==> src/rtl/pipeline_hazard_controller_pkg.sv <==
// pipeline_hazard_controller_pkg: shared pipeline control types and widths
package pipeline_hazard_controller_pkg;
    localparam int ADDR_WIDTH = 4;
    typedef enum logic {NO_STALL, STALL_PIPELINE} stall_pipeline_sig;
    typedef enum logic {NO_FLUSH, FLUSH_PIPELINE} flush_pipeline_sig;
    typedef enum logic {NO_MEM_READ, MEM_READ} mem_read_signal;
    typedef enum logic {NO_REG_WRITE, REG_WRITE} reg_file_write_sig;
    typedef enum logic [1:0] {RUN = 2'd0, BRANCH_FLUSH = 2'd1} hazard_state_t;
endpackage

==> src/rtl/pipeline_hazard_controller_sat_counter.sv <==
// sat_counter: up-counter that sticks at all-ones instead of wrapping
module sat_counter #(
    parameter int WIDTH = 16
) (
    input  logic             clk_i,
    input  logic             reset_i,
    input  logic             en_i,
    output logic [WIDTH-1:0] count_o
);
    always_ff @(posedge clk_i or posedge reset_i)
        if (reset_i) count_o <= '0;
        else if (en_i && !(&count_o)) count_o <= count_o + 1'b1;
endmodule

==> src/rtl/pipeline_hazard_controller.sv <==
// pipeline_hazard_controller: load-use stall and taken-branch flush generation with perf counters
module pipeline_hazard_controller
    import pipeline_hazard_controller_pkg::*;
#(
    parameter int BRANCH_FLUSH_CYCLES = 2,
    parameter int CNT_WIDTH           = 16
) (
    input  logic                  clk_i,
    input  logic                  reset_i,
    input  logic                  dec_valid_i,
    input  logic [ADDR_WIDTH-1:0] dec_reg_1_source_addr_i,
    input  logic [ADDR_WIDTH-1:0] dec_reg_2_source_addr_i,
    input  logic [ADDR_WIDTH-1:0] dec_reg_3_source_addr_i,
    input  logic [2:0]            dec_src_used_i,
    input  logic                  ex_valid_i,
    input  mem_read_signal        ex_mem_read_en_i,
    input  reg_file_write_sig     ex_reg_file_write_en_i,
    input  logic [ADDR_WIDTH-1:0] ex_reg_dest_addr_i,
    input  logic                  ex_branch_taken_i,
    output stall_pipeline_sig     stall_fetch_o,
    output stall_pipeline_sig     stall_decode_o,
    output flush_pipeline_sig     flush_fetch_decode_o,
    output flush_pipeline_sig     flush_decode_exec_o,
    output logic [1:0]            hazard_state_o,
    output logic [CNT_WIDTH-1:0]  stall_cycles_o,
    output logic [CNT_WIDTH-1:0]  flush_cycles_o
);
    localparam logic [3:0] RELOAD = 4'(BRANCH_FLUSH_CYCLES - 1);
    hazard_state_t r_state, w_next_state;
    logic [3:0] r_flush_cnt, w_next_cnt;
    logic [2:0] w_src_hit;
    logic w_load_use, w_branch;
    assign w_src_hit = dec_src_used_i & {dec_reg_3_source_addr_i == ex_reg_dest_addr_i,
                                         dec_reg_2_source_addr_i == ex_reg_dest_addr_i,
                                         dec_reg_1_source_addr_i == ex_reg_dest_addr_i};
    assign w_load_use = dec_valid_i && ex_valid_i && ex_mem_read_en_i == MEM_READ &&
                        ex_reg_file_write_en_i == REG_WRITE && |w_src_hit;
    assign w_branch = ex_valid_i && ex_branch_taken_i;
    always_ff @(posedge clk_i or posedge reset_i)
        if (reset_i) begin
            r_state     <= RUN;
            r_flush_cnt <= '0;
        end else begin
            r_state     <= w_next_state;
            r_flush_cnt <= w_next_cnt;
        end
    always_comb begin
        w_next_state         = r_state;
        w_next_cnt           = r_flush_cnt;
        stall_fetch_o        = NO_STALL;
        stall_decode_o       = NO_STALL;
        flush_fetch_decode_o = NO_FLUSH;
        flush_decode_exec_o  = NO_FLUSH;
        case (r_state)
            RUN: begin
                if (w_branch) begin
                    flush_fetch_decode_o = FLUSH_PIPELINE;
                    flush_decode_exec_o  = FLUSH_PIPELINE;
                    if (BRANCH_FLUSH_CYCLES > 1) begin
                        w_next_state = BRANCH_FLUSH;
                        w_next_cnt   = RELOAD;
                    end
                end else if (w_load_use) begin
                    stall_fetch_o       = STALL_PIPELINE;
                    stall_decode_o      = STALL_PIPELINE;
                    flush_decode_exec_o = FLUSH_PIPELINE;
                end
            end
            BRANCH_FLUSH: begin
                flush_fetch_decode_o = FLUSH_PIPELINE;
                flush_decode_exec_o  = FLUSH_PIPELINE;
                if (w_branch) w_next_cnt = RELOAD;
                else if (r_flush_cnt <= 4'd1) begin
                    w_next_state = RUN;
                    w_next_cnt   = '0;
                end else w_next_cnt = r_flush_cnt - 4'd1;
            end
            default: begin
                w_next_state = RUN;
                w_next_cnt   = '0;
            end
        endcase
    end
    assign hazard_state_o = r_state;
    sat_counter #(.WIDTH(CNT_WIDTH)) u_stall_cnt (
        .clk_i(clk_i), .reset_i(reset_i),
        .en_i(stall_fetch_o == STALL_PIPELINE), .count_o(stall_cycles_o));
    sat_counter #(.WIDTH(CNT_WIDTH)) u_flush_cnt (
        .clk_i(clk_i), .reset_i(reset_i),
        .en_i(flush_fetch_decode_o == FLUSH_PIPELINE), .count_o(flush_cycles_o));
endmodule

==> config.mk <==
export PLATFORM = ihp-sg13g2
export DESIGN_NAME = pipeline_hazard_controller
export DESIGN_NICKNAME = d
export VERILOG_FILES = /design/src/rtl/pipeline_hazard_controller_pkg.sv /design/src/rtl/pipeline_hazard_controller_sat_counter.sv /design/src/rtl/pipeline_hazard_controller.sv
export SDC_FILE = /design/constraint.sdc
export NUM_CORES = 1
export LEC_CHECK = 0
export BUFFER_PORTS_ARGS = -buffer_cell sg13g2_buf_1
export CORE_MARGIN = 20
export CORE_UTILIZATION = 50
export CTS_CLUSTER_SIZE = 7
export DETAILED_ROUTE_END_ITERATION = 16
export PLACE_DENSITY = 0.85
export SYNTH_ARGS = -nofsm -noshare
export SYNTH_HDL_FRONTEND = slang
export SYNTH_SLANG_ARGS = --single-unit
export TNS_END_PERCENT = 30
==> constraint.sdc <==
create_clock -name clk_i -period 3.25 [get_ports clk_i]
set_input_delay 0.975 -clock clk_i [delete_from_list [all_inputs] [get_ports clk_i]]
set_output_delay 0.975 -clock clk_i [all_outputs]
set_load 0.005 [all_outputs]
## Word level (Yosys, flattened, before mapping)

Cells that the tools add are included.

| word-level totals | value |
|---|---|
| register bits after elaboration | 38 |
| word-level logic and storage cells | 45 |

| operators by class | value |
|---|---|
| add/sub/neg operators | 3 |
| $lt $le $gt $ge | 1 |
| eq/ne operators | 7 |
| muxes and demuxes | 15 |
| bitwise logic cells | 1 |
| reductions and logical operators | 14 |

Operators with widths:

| cell | number |
|---|---|
| adder 16 x 1 -> 16 bit, second input constant | 2 |
| AND reduction 16 bit | 2 |
| equality test 4 bit | 3 |
| 2-to-1 mux 4 bit | 3 |
| case mux 4 bit (2 select lines) | 1 |
| logical AND 1 bit | 7 |
| 2-to-1 mux 2 bit | 3 |
| inequality test 2 bit, second input constant | 3 |
| 2-to-1 mux 1 bit | 5 |
| <= comparator 4 x 1 -> 1 bit, second input constant | 1 |
| case mux 1 bit (2 select lines) | 2 |
| case mux 2 bit (2 select lines) | 1 |
| subtractor 4 x 1 -> 4 bit, second input constant | 1 |
| AND 3 bit | 1 |
| AND reduction 3 bit | 1 |
| OR reduction 3 bit | 1 |
| equality test 2 x 1 -> 1 bit, second input constant | 1 |
| zero test 1 bit | 2 |
| zero test 2 bit | 1 |

## Logic depth before layout (Yosys ltp)

Gate-level depths: netlist (run 1).

| logic depth | value |
|---|---|
| word-level depth | 8 |
| gate-level depth with buffers | 8 |
| gate-level depth less buffers | 7 |

## Hierarchy

A second synthesis (run 1) with hierarchy kept.

| unflattened totals | value |
|---|---|
| cells, all modules | 199 |
| area, all modules | 3,505.3 um^2 |

By module, submodules not included:

| module | instances | cells an instance | area each (um^2) | sequential area each (um^2) |
|---|---|---|---|---|
| sat_counter | 2 | 75 | 1,389.8 | 783.8 |
| pipeline_hazard_controller | 1 | 49 | 725.7 | 244.9 |

## Worst setup path after synthesis (run 1)

OpenSTA, ideal clock, no wires.

| timing path | value |
|---|---|
| path type | input-to-output |
| start | input port dec_valid_i |
| end | output port stall_fetch_o |
| data arrival time | 1.908 ns |
| required time | 2.275 ns |
| setup slack | 0.367 ns |
| stages | 6 |
| cells stage by stage | nand4_1 > nor4_2 > nand3_1 > o21ai_1 > buf_8 > buf_1 |

| on the way | value |
|---|---|
| cells in the longest elaborated chain, start to end | 7 |

RTL lines:

| what | RTL line | text |
|---|---|---|
| from (decl) | pipeline_hazard_controller.sv:10 | `input logic dec_valid_i,` |
| logical AND 1 bit (3 in a row) | pipeline_hazard_controller.sv:36 | `assign w_load_use = dec_valid_i && ex_valid_i && ex_mem_read_en_i == MEM_READ &&` |
| logical AND 1 bit | pipeline_hazard_controller.sv:37 | `ex_reg_file_write_en_i == REG_WRITE && \|w_src_hit;` |
| 2-to-1 mux 1 bit (3 in a row) | -- |  |
| to (decl) | pipeline_hazard_controller.sv:20 | `output stall_pipeline_sig stall_fetch_o,` |

Every way passes these cells.

## Worst setup path after layout (run 1)

| timing path | value |
|---|---|
| start | input port ex_valid_i |
| end | output port stall_fetch_o |

| on the way | value |
|---|---|
| cells in the longest elaborated chain, start to end | 7 |

RTL lines:

| what | RTL line | text |
|---|---|---|
| from (decl) | pipeline_hazard_controller.sv:15 | `input logic ex_valid_i,` |
| logical AND 1 bit (3 in a row) | pipeline_hazard_controller.sv:36 |  |
| logical AND 1 bit | pipeline_hazard_controller.sv:37 |  |
| 2-to-1 mux 1 bit | pipeline_hazard_controller.sv:63 | `end else if (w_load_use) begin` |
| 2-to-1 mux 1 bit (*) | pipeline_hazard_controller.sv:56 | `if (w_branch) begin` |
| 2-to-1 mux 1 bit (*) | pipeline_hazard_controller.sv:54 | `case (r_state)` |

Mark *: on every way between the ends. The rest lies on a longest branch, timed or not.

==> results.md, run 1 <==
- DR vias/cell: 5.66
- Top post-synthesis cells by area: dfrbpq_1 (53%), xnor2_1 (9.4%), xor2_1 (6.4%)
- DRC violations left: 0
- GR Overflow Total: 0
- Post-Syn Instances: 183
- Routed Antenna Nets: 0
- Hold Buf Count CTS: 0
- Area delta synth->final: 17.5%
- Non-filler cells, final: 259
- Clock latency on the worst-skew pair: 0.22 ns
- Clock sink count: 37
- Fin area: 3990 um^2
- Power, Total: 1000 uW
- Filler instances: 344
- Most common cell on crit path: buf_1
- Worst Path Class, Setup: input pin to output port
- VDD IR max: 1940 uV
- Tap cells: 0
- Full die area: 15000 um^2
- CTS Root Cell: buf_4
- MaxCap Viol Count: 0
- Worst path top cell family by delay: simple AND/OR/NAND/NOR gates
- Share of the synthesized area in the top cell type: 0.535
- Vias in the first global route: 1487
- TritonCTS clock tree: built
- Via count: 1465
- Dominant synthesized flop cell: dfrbpq_1
- Die Width: 122 um
- Worst Setup End Kind: output port
- Worst Tran Pin Value: 0.268 ns
- Max clock buf depth: 2
- Worst min path class: register to register
- H-tree depth: 3
- Pin count of the biggest net entering global routing: 9
- Final hold viol count: 0
- Share of layout cells above drive strength 1: 0.0425
- DP Cell Count: 247
- Diodes inserted: 0
- Nets: 284
- Top post-synthesis cells by count: dfrbpq_1 (37), xnor2_1 (22), nand3_1 (16)
- GP Congestion: 0.509
- First-pass GRT wire length: 9.70 mm
- Outcome: complete, no violations
- Max Fclk: 0.337 GHz
- Crit share post-route: 0.914
- Antenna violations before repair: 0
- Final core utilization: 0.612
- Core footprint: 6520 um^2
- Mapped cell area: 3390 um^2
- Final setup violation count: 0
- Worst path max stage delay: 0.24 ns
- Worst Path Max Fanout: 5
- # resized after CTS: 0
- WL final: 6.28 mm
- Starting Density: 0.520
- Tmin final: 2.97 ns
- Die height: 122 um
- Ys Warns: 1
- Gr usage total: 0.0604
- Post-CTS Setup Inserts: 0
- Io pins: 64
- Drt pass-1 iters: 4
- Syn Nets: 209
- RSZ-0062 raised after global routing: false
- Drt wl/cell: 24.2 um
- Initial DRC Count: 66
- Placed Area: 3840 um^2
- CTS buffer count: 9
- Cell accounting for the most synthesized area: dfrbpq_1
- Post-synthesis register bit count: 37
- PortBufs: 62
- Count leader, synth: dfrbpq_1
- Relative slew slack: 0.893
- Rows: 21
- WP data required: 2.27 ns
- LEAKAGE: 0.176 uW
- Buf/Inv on CP: 2
- Sequential area share after synthesis: 0.535
- Synth unique cells: 26
- Max-fanout violation count: 0
- CP Cell Sequence: buf_1 > nand4_1 > nor4_2 > nand3_1 > o21ai_1 > buf_1
- Post-DP HPWL: 5.17 mm
- Startpoint Class: input pin
- Slowest cell on crit path: nand4_1
- Arrival time at the worst endpoint: 2.00 ns
- PwrDens: 252 nW/um^2
- CTS clk-pin slew, worst paths: 0.04 ns
- Avg Cell Area, Syn: 18.5 um^2
- Worst clock skew: 0.00239 ns
- Count of pins over their slew limit: 0
- Setup TNS: 0 ns
==> state kept, by name, indices dropped and copies added, names as in the netlist <==
signal / flops
u_stall_cnt.count_o: 16
u_flush_cnt.count_o: 16
hazard_state_o: 1
r_flush_cnt: 4
==> cell type report <==
class	instances	area [um^2]	share of cell area
flip-flops and latches	37	1810	0.455
multi-input cells	131	1470	0.368
repair buffers	70	508	0.127
clock buffers	9	131	0.0328
inverters	8	43.5	0.0109
clock inverters	3	16.3	0.00410
tie cells	1	7.26	0.00182
==> metal layers <==
| layer | global-route usage | wire length, um | up-vias |
|---|---|---|---|
| Metal1 | - | - | 812 |
| Metal2 | 0.143 | 3090 | 641 |
| Metal3 | 0.103 | 3120 | 12 |
| Metal4 | 0 | 70 | 0 |
| Metal5 | 0 | 0 | - |
==> cells by family after synthesis <==
logic type	share of synthesized area
AO/OA/AOI/OAI	0.0412
other	0.00214
XOR/XNOR	0.158
AND/OR/NAND/NOR	0.223
multiplexers	0.0107
flip-flops	0.535
buffers and inverters	0.0305
==> stage by stage <==
| stage | hold WS, ns | setup slack (ns) |
|---|---|---|
| after floorplan | 0.269 | 0.367 |
| after global placement | 0.276 | 0.322 |
| after detailed placement | 0.288 | 0.294 |
| after CTS | 0.299 | 0.281 |
| after global routing | 0.311 | 0.175 |
| final | 0.294 | 0.278 |
==> cell usage in the layout, fill, tap and decap left out, types with 2 or more instances in the layout <==
cell type	synthesis	routed
a22oi_1	3	3
xnor2_1	22	22
a21o_1	2	2
buf_4	0	9
xor2_1	15	15
and4_1	3	3
o21ai_1	2	2
nor2_1	6	6
nor3_1	3	3
mux2_1	2	2
nor4_1	5	5
nand3_1	16	16
and3_1	3	3
buf_1	5	70
nand4_1	13	13
a21oi_1	7	7
and2_1	9	9
nand2b_1	3	3
nand2_1	12	12
nor2b_1	2	2
inv_1	8	11
dfrbpq_1	37	37
==> path summary, 6_finish.rpt <==
check                                        from                      end  slack (ns)  cells past startpoint
max                                    ex_valid_i            stall_fetch_o        0.28                      6
min                        u_flush_cnt.count_o[3]   u_flush_cnt.count_o[3]        0.29                      1
max reg2reg                     hazard_state_o[0]  u_stall_cnt.count_o[14]        1.49                      9
min reg2reg                u_flush_cnt.count_o[3]   u_flush_cnt.count_o[3]        0.29                      1
max in group asynchronous                 reset_i   u_stall_cnt.count_o[2]        1.66                      4
min in group asynchronous                 reset_i   u_stall_cnt.count_o[0]        1.10                      2
==> worst register-to-register path, delay by kind of cell, from the launching register on <==
| family | cells | stage delay, ns |
|---|---|---|
| AOI/OAI and AO/OA | 3 | 0.38 |
| buffers and inverters | 3 | 0.53 |
| DFF | 1 | 0.21 |
| muxes | 1 | 0.17 |
| and+or+nand+nor | 2 | 0.35 |
==> power breakdown <==
part / switching (uW) / total (uW) / internal, uW
Clock: 100 / 204 / 104
Sequential: 32.0 / 705 / 673
Combinational: 45.4 / 94.1 / 48.7
Total: 177 / 1000 / 826
Note: power is estimated with default switching activity, not from simulation.
==> run 2, diff against run 1 <==
ABC_AREA = 1   (was not set)
CELL_PAD_IN_SITES_DETAIL_PLACEMENT = 0   (was not set)
CELL_PAD_IN_SITES_GLOBAL_PLACEMENT = 1   (was not set)
CORE_UTILIZATION = 41   (was 50)
PLACE_DENSITY = 0.87   (was 0.85)
==> results.md, run 2 <==
- Share of the synthesized area in the top cell type: 0.455
- Commonest non-fill, non-tap cell in the layout: buf_1
- RSZ-0062 raised after global routing: false
- Worst min path class: register to register
- H-tree depth: 3
- Die Width: 139 um
- Startpoint Class: input pin
- Tmin final: 2.81 ns
- Cell internal pwr: 809 uW
- GR Overflow Total: 0
- Share of layout cells above drive strength 1: 0.0535
- VDD IR max: 3300 uV
- Starting Density: 0.430
- Antenna violations before repair: 0
- Initial DRC Count: 159
- Cell accounting for the most synthesized area: dfrbpq_1
- Full die area: 19200 um^2
- Clock sink count: 37
- WL final: 7.98 mm
- Worst Path Max Fanout: 8
- Core footprint: 9250 um^2
- Pin count of the biggest net entering global routing: 9
- CTS buffer count: 9
- Rows: 25
- Routed Antenna Nets: 0
- Hold Slack: 0.284 ns
- Final hold viol count: 0
- Count of pins over their slew limit: 0
- Nets: 380
- DR vias/cell: 5.60
- Die height: 139 um
- Slowest cell on crit path: nor2_2
- Gr usage total: 0.0583
- PwrDens: 217 nW/um^2
- Worst path max stage delay: 0.16 ns
- Clock network power share: 0.214
- LEAKAGE: 0.304 uW
- Comb power frac: 0.106
- Outcome: complete, no violations
- Crit share post-route: 0.866
- Relative slew slack: 0.881
- Reg-to-reg slack, setup: 1.01 ns
- Max clock buf depth: 2
- Max-fanout violation count: 0
- Filler instances: 573
- WP data required: 2.27 ns
- Io pins: 64
- Clock latency on the worst-skew pair: 0.23 ns
- Worst Path Class, Setup: input pin to output port
- Top Registers: u_flush_cnt.count_o: 16 flops, u_stall_cnt.count_o: 16 flops, r_flush_cnt: 4 flops
- Synth unique cells: 23
- Tap cells: 0
- Sequential Power Share: 0.680
- Post-Syn Instances: 275
- Sequential area share after synthesis: 0.455
- Final setup violation count: 0
- Post-DP HPWL: 6.38 mm
- Post-CTS Setup Inserts: 0
- Syn Nets: 301
- Most common cell on crit path: buf_1
- Worst Tran Pin Value: 0.299 ns
- Dominant synthesized flop cell: dfrbpq_1
- # resized after CTS: 0
- First-pass GRT wire length: 12.8 mm
- Most frequent cells in the layout: buf_1 (79), nand3_1 (70), nand2_1 (37), dfrbpq_1 (37), inv_1 (33)
- Max Fclk: 0.355 GHz
- Setup TNS: 0 ns
- Avg Cell Area, Syn: 14.5 um^2
- Diodes inserted: 0
- Drt wl/cell: 22.5 um
- Ys Warns: 1
- CTS Root Cell: buf_4
- Count leader, synth: nand3_1
- Sw Pwr: 190 uW
- Buf/Inv on CP: 3
- DRC violations left: 0
- Arrival time at the worst endpoint: 1.84 ns
- Post-synthesis register bit count: 37
- MaxCap Viol Count: 0
- PortBufs: 62
- Area delta synth->final: 15.5%
- GP Congestion: 0.589
- Top post-synthesis cells by area: dfrbpq_1 (46%), nand3_1 (16%), nand2_1 (6.7%)
- Worst clock skew: 0.00692 ns
- TritonCTS clock tree: built
- CP Cell Sequence: buf_1 > inv_1 > a221oi_1 > nand4_1 > nand3_1 > nand2b_1 > nor2_2 > buf_1
- Vias in the first global route: 2101
- Switching part of the total: 0.190
- Mapped cell area: 3980 um^2
- Worst path top cell family by delay: simple AND/OR/NAND/NOR gates
- Hold Buf Count CTS: 0
- Drt pass-1 iters: 4
- Worst Setup End Kind: output port
- CTS clk-pin slew, worst paths: 0.04 ns
- Via count: 1989
- Top post-synthesis cells by count: nand3_1 (70), dfrbpq_1 (37), nand2_1 (37)
[run 2: cell count changes in the layout (fill, tap and decap cells not counted), sizes merged, moves of 4 or more]
cell,previous run,this run
nand4,13,7
and2,9,0
inv,11,33
nor3,3,7
nor2,6,17
nand2,12,40
nor2b,2,9
nor4,6,0
buf,79,88
nand3,16,70
xnor2,22,16
o21ai,2,10
xor2,15,7
[run 2: final cells by class]
type / instances / area (um^2) / area share
multi-input cells: 196 / 1890 / 0.412
flip-flops and latches: 37 / 1810 / 0.394
repair buffers: 79 / 573 / 0.125
inverters: 30 / 163 / 0.0355
clock buffers: 9 / 131 / 0.0284
clock inverters: 3 / 16.3 / 0.00355
tie cells: 1 / 7.26 / 0.00158
[run 2: layer usage]
layer,wire length [um],global-route usage,part of all wire,vias up
Metal1,-,-,-,1106
Metal2,4140,0.143,0.52,864
Metal3,3750,0.0957,0.47,19
Metal4,84,0,0.011,0
Metal5,0,0,0,-
[run 2: logic make-up (layout without fill, tap and decap cells)]
group / Yosys count / count (layout) / synth area share
compound gates: 21 / 21 / 0.0524
xor+xnor: 23 / 23 / 0.0839
buf+inv: 41 / 121 / 0.0675
other cells: 1 / 1 / 0.00182
simple gates: 152 / 152 / 0.339
flops: 37 / 37 / 0.455
[run 2: final timing paths]
| kind | from | to | cells after the start |
|---|---|---|---|
| worst min register to register | r_flush_cnt[3] | r_flush_cnt[3] | 1 |
| worst max register to register | u_stall_cnt.count_o[0] | u_stall_cnt.count_o[5] | 10 |
| worst min-delay path | r_flush_cnt[3] | r_flush_cnt[3] | 1 |
| max in group asynchronous | reset_i | u_flush_cnt.count_o[14] | 4 |
| min in group asynchronous | reset_i | hazard_state_o[0] | 2 |
| worst max-delay path | ex_reg_dest_addr_i[2] | stall_decode_o | 8 |
[run 2: power groups by stage]
stage / Combinational (uW) / Sequential, uW / Clock [uW]
after floorplan: 66.5 / 684 / 0
after global placement: 105 / 687 / 0
after detailed placement: 108 / 687 / 0
after CTS: 108 / 680 / 222
after global routing: 122 / 683 / 236
final: 105 / 679 / 214
[run 2: per-stage QoR]
stage                     instances  cell area (um^2)  worst slack (ns)   util  power, uW
after floorplan                 275              3980             0.530      -        750
after global placement          343              4450             0.420  0.481        793
after detailed placement        343              4450             0.413  0.481        795
after CTS                       355              4600             0.413  0.497       1010
after global routing            355              4600             0.337  0.497       1040
final                           355              4600             0.435  0.497        999
